==> config.mk <==
export PLATFORM = asap7
export DESIGN_NAME = ex_mem_stage
export DESIGN_NICKNAME = d
export VERILOG_FILES = /design/src/rtl/ex_mem_stage.sv
export SDC_FILE = /design/constraint.sdc
export NUM_CORES = 1
export LEC_CHECK = 0
export BUFFER_PORTS_ARGS = -buffer_cell BUFx2_ASAP7_75t_R
export CAP_MARGIN = 20
export CORE_MARGIN = 1.5
export CORE_UTILIZATION = 30
export CORNER = TC
export CTS_BUF_LIST = BUFx16f_ASAP7_75t_R
export CTS_CLUSTER_SIZE = 28
export DETAILED_ROUTE_END_ITERATION = 6
export PLACE_DENSITY_LB_ADDON = 0.12
export SKIP_LAST_GASP = 1
export SLEW_MARGIN = 10
export SYNTH_ARGS = -nofsm -noshare
export SYNTH_HDL_FRONTEND = slang
export SYNTH_SLANG_ARGS = --single-unit
==> constraint.sdc <==
# times in ps, capacitances in fF
create_clock -name clk_i -period 245 [get_ports clk_i]
set_input_delay 36.75 -clock clk_i [delete_from_list [all_inputs] [get_ports clk_i]]
set_output_delay 36.75 -clock clk_i [all_outputs]
set_load 0.5 [all_outputs]
==> src/rtl/ex_mem_stage.sv <==
// EX/MEM valid/ready stage with a one-entry skid buffer: 1-cycle latency, full throughput.
// in_ready_o depends only on local state and flush_i; when MEM stalls, one extra entry parks in skid.
module ex_mem_stage #(
  parameter int DATA_W = 32,
  parameter int REG_AW = 5,
  parameter int CTRL_W = 5
) (
  input  logic              clk_i,
  input  logic              rst_n_i,
  input  logic              flush_i,
  input  logic              in_valid_i,
  output logic              in_ready_o,
  input  logic [CTRL_W-1:0] ctrl_i,
  input  logic              zero_i,
  input  logic [DATA_W-1:0] alu_data_i,
  input  logic [DATA_W-1:0] write_data_i,
  input  logic [REG_AW-1:0] rd_addr_i,
  output logic              out_valid_o,
  input  logic              out_ready_i,
  output logic [CTRL_W-1:0] ctrl_o,
  output logic              zero_o,
  output logic [DATA_W-1:0] alu_data_o,
  output logic [DATA_W-1:0] write_data_o,
  output logic [REG_AW-1:0] rd_addr_o
);

  typedef struct packed {
    logic [CTRL_W-1:0] ctrl;
    logic              zero;
    logic [DATA_W-1:0] alu_data;
    logic [DATA_W-1:0] write_data;
    logic [REG_AW-1:0] rd_addr;
  } entry_t;

  typedef enum logic [1:0] {
    ST_EMPTY = 2'b00,
    ST_FULL  = 2'b01,
    ST_SKID  = 2'b10
  } state_t;

  state_t r_state;
  state_t w_state_nxt;
  entry_t r_main;
  entry_t r_skid;
  entry_t w_in;
  logic   w_ix;
  logic   w_ox;
  logic   w_main_ld_in;
  logic   w_main_ld_skid;
  logic   w_skid_ld;

  assign w_in        = {ctrl_i, zero_i, alu_data_i, write_data_i, rd_addr_i};
  assign in_ready_o  = (r_state != ST_SKID) & ~flush_i;
  assign out_valid_o = (r_state != ST_EMPTY);
  assign w_ix        = in_valid_i & in_ready_o;
  assign w_ox        = out_valid_o & out_ready_i;

  always_comb begin
    w_state_nxt    = r_state;
    w_main_ld_in   = 1'b0;
    w_main_ld_skid = 1'b0;
    w_skid_ld      = 1'b0;
    if (flush_i) begin
      w_state_nxt = ST_EMPTY;
    end else begin
      case (r_state)
        ST_EMPTY: begin
          if (w_ix) begin
            w_state_nxt  = ST_FULL;
            w_main_ld_in = 1'b1;
          end
        end
        ST_FULL: begin
          if (w_ix && w_ox) begin
            w_main_ld_in = 1'b1;
          end else if (w_ix) begin
            w_state_nxt = ST_SKID;
            w_skid_ld   = 1'b1;
          end else if (w_ox) begin
            w_state_nxt = ST_EMPTY;
          end
        end
        ST_SKID: begin
          if (w_ox) begin
            w_state_nxt    = ST_FULL;
            w_main_ld_skid = 1'b1;
          end
        end
        default: w_state_nxt = ST_EMPTY;
      endcase
    end
  end

  always_ff @(posedge clk_i or negedge rst_n_i) begin
    if (!rst_n_i) begin
      r_state <= ST_EMPTY;
    end else begin
      r_state <= w_state_nxt;
    end
  end

  // Data registers only move on loads, so outputs keep their last value while invalid.
  always_ff @(posedge clk_i or negedge rst_n_i) begin
    if (!rst_n_i) begin
      r_main <= '0;
      r_skid <= '0;
    end else begin
      if (w_main_ld_in) begin
        r_main <= w_in;
      end else if (w_main_ld_skid) begin
        r_main <= r_skid;
      end
      if (w_skid_ld) begin
        r_skid <= w_in;
      end
    end
  end

  assign ctrl_o       = out_valid_o ? r_main.ctrl : '0;
  assign zero_o       = r_main.zero;
  assign alu_data_o   = r_main.alu_data;
  assign write_data_o = r_main.write_data;
  assign rd_addr_o    = r_main.rd_addr;

endmodule

==> results of run 1 <==
-- cell families after synthesis --
logic type	Yosys count	share of synthesized area
AOI/OAI and AO/OA	230	0.185
DFF	152	0.476
other	1	0.000361
buffers and inverters	219	0.133
and+or+nand+nor	240	0.206
-- routing by layer --
metal  GRT usage  wire length, um  up-vias
M1             -                -     3324
M2         0.174             1380     5096
M3         0.136             1530      405
M4        0.0209              205       88
M5        0.0186               84        0
M6             0                0        0
M7             0                0        -
-- cells in the mapped netlist --
| cell | n | area [sq um] |
|---|---|---|
| AO21x1 | 153 | 13.4 |
| DFFASRHQNx1 | 152 | 57.6 |
| BUFx2 | 104 | 7.58 |
| NOR2x1 | 81 | 7.09 |
| AND5x1 | 75 | 8.75 |
| OAI21x1 | 75 | 8.75 |
| INVx1 | 73 | 3.19 |
| NAND2x1 | 47 | 4.11 |
| NAND2x2 | 30 | 4.37 |
| BUFx3 | 22 | 1.92 |
| BUFx12f | 8 | 2.10 |
| BUFx4f | 8 | 0.933 |
| AND2x2 | 3 | 0.262 |
| BUFx6f | 2 | 0.292 |
| INVx2 | 2 | 0.117 |
| AND3x1 | 1 | 0.0875 |
| AND4x1 | 1 | 0.102 |
| AOI21x1 | 1 | 0.117 |
| OA211x2 | 1 | 0.117 |
| OR3x1 | 1 | 0.0875 |
| OR4x1 | 1 | 0.102 |
| TIEHIx1 | 1 | 0.0437 |
-- state kept, by name, summed over array words and instances, names as in the netlist --
signal / flops
alu_data_o: 32
write_data_o: 32
rd_addr_o: 5
r_state: 2
zero_o: 1
r_main: 5
r_skid: 75
-- through the flow --
step,util,instances,setup slack [ps],area (sq um)
finish,0.408,1349,-29.2,161
global route,0.408,1349,-29.3,161
CTS,0.389,1335,-20.1,154
detailed placement,0.351,1211,-6.76,139
global placement,0.351,1211,-5.38,139
floorplan,-,993,0.523,128
-- cells in the final DEF (no fill, tap or decap), types with 38 or more instances in the layout --
cell type,instances
BUFx2,225
OAI21x1,75
DFFASRHQNx1,152
AND5x1,75
BUFx6f,38
TIEHIx1,152
AO21x1,153
NAND2x1,47
INVx1,74
NOR2x2,56
-- final timing paths --
| path | start | to | slack (ps) | cells after the start |
|---|---|---|---|---|
| min in group asynchronous | rst_n_i | write_data_o[26] | 12 | 2 |
| max reg2reg | r_state[0] | write_data_o[27] | -29 | 6 |
| max in group asynchronous | rst_n_i | zero_o | 138 | 3 |
| min reg2reg | alu_data_o[7] | alu_data_o[7] | 72 | 2 |
| min | out_ready_i | r_state[1] | 9 | 3 |
| max | r_state[0] | write_data_o[27] | -29 | 6 |
-- area by class of cell --
class,count,area (sq um)
Clock buffer,17,5.45
Clock inverter,14,0.860
Fill cell,2034,234
Inverter,75,3.37
Multi-Input combinational cell,470,50.7
Sequential cell,152,57.6
Tap cell,146,4.26
Tie cell,152,6.65
Timing Repair Buffer,323,32.1
-- where the power goes --
part | switching (mW) | internal, mW
combinational | 0.282 | 0.372
sequential | 0.146 | 0.879
clock | 0.322 | 0.488
total | 0.751 | 1.74
-- repair_timing --
item | CTS | global route
resized for setup | 36 | 113
setup buffers | 7 | 6
hold endpoints to repair | 153 | 0
cloned | 9 | 10
setup endpoints to repair | 84 | 158
pin swaps | 0 | 11
hold buffers | 77 | 0
-- critical path, cell delays in order (launching register included) --
cell and delay [ps]:
DFFASRHQNx1 66, BUFx3 28, INVx3 9, OR4x2 58
BUFx12f 26, AO21x1 33, OAI21x1 12
==> results.sh, run 1 <==
export IMPL_outcome="finished with violations"
export IMPL_failed_checks="negative setup slack"
export IMPL_numCtsBuffers=17
export IMPL_yosysSeqAreaShare=0.476
export IMPL_die_width_um=23.1
export IMPL_drc_errors=0
export IMPL_drt_vias_per_instance=6.61
export IMPL_drive_above_1_share=0.372
export IMPL_finalClockSkew_ps=6.74
export IMPL_end_kind="flop"
export IMPL_grt_usage=0.0713
export IMPL_syn_inst=842
export IMPL_grt_first_pass_wirelength_mm=4.78
export IMPL_grt_max_degree=41
export IMPL_n_antenna_cell=0
export IMPL_htreeDepth=4
export IMPL_die_h_um=23.1
export IMPL_initial_core_util=0.307
export IMPL_hold_path_class="input port to flop"
export IMPL_slew_limit_headroom=0.599
export IMPL_clockBufferDepth=2
export IMPL_layout_nets=1271
export IMPL_critPathRequiredTime_ps=281
export IMPL_synthToLayoutAreaGrowth_pct=33.0
export IMPL_powerDensity_nw_per_um2=15500
export IMPL_power_mw=2.49
export IMPL_ys_ff_latch=152
export IMPL_finalSetupTns_ps=-2822
export IMPL_hold_viol_final=0
export IMPL_vdd_ir_drop_worst_mv=6.60
export IMPL_firstDrtPassIters=4
export IMPL_synth_cell_types=22
export IMPL_vias=8913
export IMPL_drt_iter0_drc=157
export IMPL_portBuffers=156
export IMPL_setup_violations=157
export IMPL_path_max_fanout=27
export IMPL_period_needed_ps=274
export IMPL_fin_ws_ps=-29.2
export IMPL_worst_slew_pin_slew_ps=128
export IMPL_grt_overflow_total=0
export IMPL_cp_data_arrival_time_ps=311
export IMPL_avgSynthCellArea_sq_um=0.144
export IMPL_min_period_over_period=1.12
export IMPL_timing_worst_setup_path_type="flop to flop"
export IMPL_maxSlewViolCount=0
export IMPL_root_buffer="BUFx16f"
export IMPL_clkTransAtPathRegs_ps=11
export IMPL_clkLatencyLatePin_ps=61
export IMPL_rows=73
export IMPL_cts_tree="built"
export IMPL_finalWirelength_mm=3.20
export IMPL_postRouteAntennaNets=0
export IMPL_yosysWarnings=1
export IMPL_avgRoutedWirePerCell_um=2.37
export IMPL_hold_ws_ps=8.81
export IMPL_ioPinCount=157
export IMPL_critPathLaunchType="flop"
export IMPL_grt_pass1_vias=8424
export IMPL_die_area_sq_um=533
export IMPL_fmax_mhz=3650
export IMPL_drv_cap=0
export IMPL_core_area_sq_um=395
export IMPL_gp_congestion=0.517
export IMPL_grt_setup_unrepaired="true"
export IMPL_leakage_nw=129
export IMPL_synth_cell_area_sq_um=121
export IMPL_dpl_hpwl_mm=2.08
export IMPL_cts_sinks=152
(Power assumes the default switching activity.)
==> run 2, diff against run 1 <==
--- a/config.mk
+++ b/config.mk
@@ -5,6 +5,7 @@
 export SDC_FILE = /design/constraint.sdc
 export NUM_CORES = 1
 export LEC_CHECK = 0
+export ABC_CLOCK_PERIOD_IN_PS = 245
 export BUFFER_PORTS_ARGS = -buffer_cell BUFx2_ASAP7_75t_R
 export CAP_MARGIN = 20
 export CORE_MARGIN = 1.5
@@ -14,7 +15,6 @@
 export CTS_CLUSTER_SIZE = 28
 export DETAILED_ROUTE_END_ITERATION = 6
 export PLACE_DENSITY_LB_ADDON = 0.12
-export SKIP_LAST_GASP = 1
 export SLEW_MARGIN = 10
 export SYNTH_ARGS = -nofsm -noshare
 export SYNTH_HDL_FRONTEND = slang
==> results.sh, run 2 (synthesized netlist as in run 1, its figures left out) <==
export IMPL_outcome="finished with violations"
export IMPL_failed_checks="negative setup slack"
export IMPL_crit_chain="BUFx3 -> INVx3 -> OR4x2 -> BUFx6f -> BUFx12f -> AO21x1 -> OAI21x1"
export IMPL_initial_core_util=0.307
export IMPL_vias=8917
export IMPL_avgRoutedWirePerCell_um=2.38
export IMPL_regMostFlops="r_skid"
export IMPL_hold_viol_final=0
export IMPL_critPathLaunchType="flop"
export IMPL_grt_usage=0.0713
export IMPL_path_max_fanout=7
export IMPL_clkTransAtPathRegs_ps=11
export IMPL_numCtsBuffers=17
export IMPL_drt_vias_per_instance=6.61
export IMPL_cts_sinks=152
export IMPL_clkLatencyLatePin_ps=61
export IMPL_cpPeakStageDelay_ps=65
export IMPL_dp_slack_ps=-6.76
export IMPL_timing_worst_setup_path_type="flop to flop"
export IMPL_grt_overflow_total=0
export IMPL_drt_iter0_drc=168
export IMPL_comb_power_share=0.262
export IMPL_min_period_over_period=1.08
export IMPL_powerDensity_nw_per_um2=15500
export IMPL_drc_errors=0
export IMPL_dpl_hpwl_mm=2.08
export IMPL_die_h_um=23.1
export IMPL_gp_congestion=0.517
export IMPL_clockBufferDepth=2
export IMPL_ioPinCount=157
export IMPL_period_needed_ps=264
export IMPL_root_buffer="BUFx16f"
export IMPL_layout_commonest_cell="BUFx2"
export IMPL_die_width_um=23.1
export IMPL_cts_tree="built"
export IMPL_p_int_mw=1.74
export IMPL_fin_ws_ps=-19.1
export IMPL_cpLargestDelayFamily="buffers and inverters"
export IMPL_slew_limit_headroom=0.593
export IMPL_setup_violations=156
export IMPL_synthToLayoutAreaGrowth_pct=32.9
export IMPL_vdd_ir_drop_worst_mv=6.59
export IMPL_die_area_sq_um=533
export IMPL_largest_reg_flops=75
export IMPL_layout_nets=1271
export IMPL_grt_pass1_vias=8425
export IMPL_firstDrtPassIters=4
export IMPL_rows=73
export IMPL_power_frac_clock=0.326
export IMPL_final_cell_mix="225 x BUFx2, 153 x AO21x1, 152 x DFFASRHQNx1, 152 x TIEHIx1"
export IMPL_htreeDepth=4
export IMPL_worst_slew_pin_slew_ps=130
export IMPL_sw_frac_of_total=0.301
export IMPL_grt_setup_unrepaired="true"
export IMPL_end_kind="flop"
export IMPL_finalClockSkew_ps=7.11
export IMPL_drive_above_1_share=0.369
export IMPL_n_antenna_cell=0
export IMPL_grt_max_degree=41
export IMPL_hold_path_class="input port to flop"
export IMPL_core_area_sq_um=395
export IMPL_pwr_share_seq=0.412
export IMPL_finalWirelength_mm=3.21
export IMPL_cp_slowest_cell="DFFASRHQNx1"
export IMPL_fmax_mhz=3790
export IMPL_critPathRequiredTime_ps=282
export IMPL_post_route_util=0.408
export IMPL_critPathBufInv=4
export IMPL_grt_first_pass_wirelength_mm=4.78
export IMPL_postRouteAntennaNets=0
export IMPL_cp_data_arrival_time_ps=301
export IMPL_leakage_nw=129
export IMPL_maxSlewViolCount=0
export IMPL_p_switching_uw=750
export IMPL_portBuffers=156
export IMPL_drv_cap=0
run 2: cell count changes in the layout (fill, tap and decap cells not counted):
cell | before | now
BUFx10 | 2 | 1
BUFx12f | 22 | 23
BUFx5 | 1 | 0
BUFx6f | 38 | 39
NOR2x1 | 25 | 28
NOR2x2 | 56 | 53
run 2: cell type report:
class | instances | area (sq um)
fillers | 2031 | 234
multi-input cells | 470 | 50.6
flip-flops and latches | 152 | 57.6
clock inverters | 14 | 0.860
tie cells | 152 | 6.65
inverters | 75 | 3.37
well taps | 146 | 4.26
clock buffers | 17 | 5.45
repair buffers | 323 | 32.2
run 2: metrics by stage:
| step | total power, mW | hold slack [ps] | cell area (sq um) | setup TNS [ps] | cells |
|---|---|---|---|---|---|
| 6_report | 2.49 | 6.94 | 161 | -2232 | 1349 |
| 5_1_grt | 2.58 | 7.92 | 161 | -2822 | 1349 |
| 4_1_cts | 2.45 | 2.26 | 154 | -1977 | 1335 |
| 3_5_place_dp | 1.59 | 59.2 | 139 | -89.5 | 1211 |
| 3_3_place_gp | 1.59 | 59.7 | 139 | -28.8 | 1211 |
| 2_1_floorplan | 1.46 | 15.6 | 128 | 0 | 993 |
run 2: final timing paths:
kind / start / to / slack [ps] / cells past startpoint
max: r_state[0] / write_data_o[27] / -19 / 7
min: out_ready_i / r_state[1] / 7 / 3
max reg2reg: r_state[0] / write_data_o[27] / -19 / 7
min reg2reg: alu_data_o[7] / alu_data_o[7] / 72 / 2
max in group asynchronous: rst_n_i / zero_o / 138 / 3
min in group asynchronous: rst_n_i / write_data_o[26] / 12 / 2
run 2: worst min-delay path, cell delays in order:
cell	delay [ps]
BUFx2	16
INVx1	11
AND3x1	16
run 2: what timing repair did:
item	in CTS	in global routing
pin swaps	7	4
resized for setup	47	103
setup buffers	7	6
endpoints found under the setup margin	84	158
hold buffers	77	0
endpoints found under the hold margin	155	0
cloned	9	9
run 2: power by group through the flow:
stage | clock network, mW | registers (mW) | logic, mW
finish | 0.811 | 1.02 | 0.653
global route | 0.851 | 1.03 | 0.695
CTS | 0.826 | 0.999 | 0.623
detailed placement | 0 | 1.01 | 0.585
global placement | 0 | 1.01 | 0.583
floorplan | 0 | 0.988 | 0.476
run 2: per-layer routing:
metal,wire length [um],up-vias,part of all wire,GRT usage
M7,0,-,0,0
M5,84,0,0.026,0.0186
M1,-,3324,-,-
M4,208,86,0.065,0.0218
M3,1510,397,0.47,0.136
M6,0,0,0,0
M2,1400,5110,0.44,0.173
==> run 3, diff against run 2 <==
--- a/config.mk
+++ b/config.mk
@@ -5,6 +5,7 @@
 export SDC_FILE = /design/constraint.sdc
 export NUM_CORES = 1
 export LEC_CHECK = 0
+export ABC_AREA = 1
 export ABC_CLOCK_PERIOD_IN_PS = 245
 export BUFFER_PORTS_ARGS = -buffer_cell BUFx2_ASAP7_75t_R
 export CAP_MARGIN = 20
==> results.sh, run 3 <==
export IMPL_rr_worst_depth=8
export IMPL_largest_reg_flops=75
export IMPL_yosys_top_cells_area="DFFASRHQNx1 45%, NOR2x1 16%, NAND2x1 11%"
export IMPL_ioPinCount=157
export IMPL_grt_setup_unrepaired="true"
export IMPL_finalSetupTns_ps=-3457
export IMPL_slew_limit_headroom=0.629
export IMPL_routed_wl_m3_mm=1.26
export IMPL_place_inst=1388
export IMPL_r2r_end="r_skid[63]"
export IMPL_drv_cap=0
export IMPL_yosys_top_cells_count="236 x NOR2x1, 156 x NAND2x1, 155 x INVx1, 152 x DFFASRHQNx1, 95 x BUFx2"
export IMPL_fin_cells=1549
export IMPL_critPathBufInv=4
export IMPL_yosysSeqAreaShare=0.445
export IMPL_fmax_mhz=3650
export IMPL_cpLargestDelayFamily="buffers and inverters"
export IMPL_yosysTopAreaCellShare=0.445
export IMPL_syn_inst=982
export IMPL_core_area_sq_um=426
export IMPL_avgSynthCellArea_sq_um=0.132
export IMPL_cp_data_arrival_time_ps=315
export IMPL_vias=8573
export IMPL_gp_congestion=0.537
export IMPL_timing_worst_setup_path_type="flop to flop"
export IMPL_layout_nets=1464
export IMPL_min_period_over_period=1.12
export IMPL_cts_sinks=152
export IMPL_avgRoutedWirePerCell_um=1.82
export IMPL_yosys_area_top_type="DFFASRHQNx1"
export IMPL_powerDensity_nw_per_um2=18000
export IMPL_worst_slew_pin_slew_ps=119
export IMPL_drt_vias_per_instance=5.53
export IMPL_failed_checks="negative setup slack"
export IMPL_end_kind="flop"
export IMPL_setup_violations=157
export IMPL_synth_cell_types=19
export IMPL_grt_overflow_total=0
export IMPL_wl_m2_mm=1.24
export IMPL_vdd_ir_drop_worst_mv=7.58
export IMPL_rows=76
export IMPL_grt_usage=0.0619
export IMPL_drc_errors=0
export IMPL_portBuffers=156
export IMPL_outcome="finished with violations"
export IMPL_synth_most_common_cell="NOR2x1"
export IMPL_n_antenna_cell=0
export IMPL_finalClockSkew_ps=7.99
export IMPL_postRouteAntennaNets=0
export IMPL_grt_first_pass_wirelength_mm=4.32
export IMPL_critPathLaunchType="flop"
export IMPL_layout_commonest_cell="BUFx2"
export IMPL_grt_pass1_vias=8033
export IMPL_numCtsBuffers=17
export IMPL_yosysWarnings=1
export IMPL_hold_path_class="input port to async pin"
export IMPL_regMostFlops="r_skid"
export IMPL_path_max_fanout=10
export IMPL_cpPeakStageDelay_ps=64
export IMPL_die_area_sq_um=565
export IMPL_root_buffer="BUFx16f"
export IMPL_initial_core_util=0.304
export IMPL_dpl_hpwl_mm=1.97
export IMPL_timing_rr_start="r_state[0]"
export IMPL_leakage_nw=145
export IMPL_clkTransAtPathRegs_ps=12
export IMPL_dr_max_layer_used="M5"
export IMPL_final_cell_mix="224 x BUFx2, 198 x NOR2x1, 156 x INVx1, 154 x NAND2x1"
export IMPL_finalWirelength_mm=2.81
export IMPL_cts_tree="built"
export IMPL_die_width_um=23.8
export IMPL_ys_ff_latch=152
export IMPL_die_h_um=23.8
export IMPL_firstDrtPassIters=3
export IMPL_drive_above_1_share=0.359
export IMPL_synthToLayoutAreaGrowth_pct=34.6
export IMPL_worst_r2r_setup_slack_ps=-29
export IMPL_cp_slowest_cell="DFFASRHQNx1"
export IMPL_crit_chain="BUFx3 -> NOR2x1 -> INVx1 -> OR3x1 -> BUFx6f -> BUFx12f -> NAND2x1 -> OA21x2"
export IMPL_grt_max_degree=33
export IMPL_clkLatencyLatePin_ps=64
export IMPL_maxSlewViolCount=0
export IMPL_synth_cell_area_sq_um=129
export IMPL_period_needed_ps=274
export IMPL_clockBufferDepth=2
export IMPL_drt_iter0_drc=127
export IMPL_htreeDepth=4
export IMPL_synthArstFlopShare=1.00
export IMPL_hold_viol_final=0
export IMPL_synth_flop_cell="DFFASRHQNx1"
export IMPL_wl_m4_um=173
export IMPL_critPathRequiredTime_ps=286
export IMPL_fin_ws_ps=-29.2
-- run 3: worst max path at each step --
stage                     startpoint                to  slack, ps  depth (start not counted)
after global placement    r_state[1]  write_data_o[19]        -16                          7
after floorplan           r_state[0]        r_skid[63]        -17                          8
after CTS                 r_state[0]        r_skid[50]        -25                          8
final                     r_state[0]        r_skid[63]        -29                          8
after detailed placement  r_state[1]     alu_data_o[4]        -14                          7
after global routing      r_state[1]    alu_data_o[31]        -39                          7
-- run 3: repair_timing --
item	CTS	global route
endpoints found under the setup margin	155	157
hold endpoints to repair	99	1
hold buffers	75	1
gates cloned	3	6
gates resized for setup	55	12
pin swaps	2	2
setup buffers	25	19
-- run 3: worst reg2reg max path, stage by stage (launching register included) --
cell and delay (ps):
DFFASRHQNx1 64, BUFx3 27, NOR2x1 13, INVx1 13
OR3x1 38, BUFx6f 30, BUFx12f 29, NAND2x1 18
OA21x2 24
-- run 3: stage by stage --
stage	utilization	area, sq um	hold WS (ps)	worst slack (ps)	power [mW]
CTS	0.400	170	0.611	-24.7	3.16
detailed placement	0.358	152	60.8	-14.3	2.26
global placement	0.358	152	59.8	-16.4	2.26
finish	0.409	174	7.01	-29.2	3.13
global route	0.409	174	5.92	-39.5	3.27
floorplan	-	139	15.6	-17.0	2.09
-- run 3: where the power goes --
group	switching (mW)	internal (mW)
Combinational	0.477	0.559
Clock	0.334	0.489
Sequential	0.186	1.09
Total	0.997	2.13
-- run 3: logic make-up (layout without fill, tap and decap cells) --
kind of cell	after synthesis	count (layout)	share of synthesized area
simple gates	476	476	0.367
flops	152	152	0.445
other cells	1	152	0.000338
buf+inv	276	540	0.126
compound gates	77	77	0.0610
-- run 3: cell type report --
class / count / area [sq um]
well taps: 152 / 4.43
clock buffers: 17 / 5.45
repair buffers: 352 / 34.4
fillers: 2214 / 251
flip-flops and latches: 152 / 57.6
clock inverters: 15 / 0.919
inverters: 156 / 6.87
multi-input cells: 553 / 57.8
tie cells: 152 / 6.65
-- run 3: routing by layer --
metal  track usage  vias up
M1               -     3491
M2           0.142     4692
M3           0.113      283
M4          0.0259      107
M5          0.0249        0
M6               0        0
M7               0        -
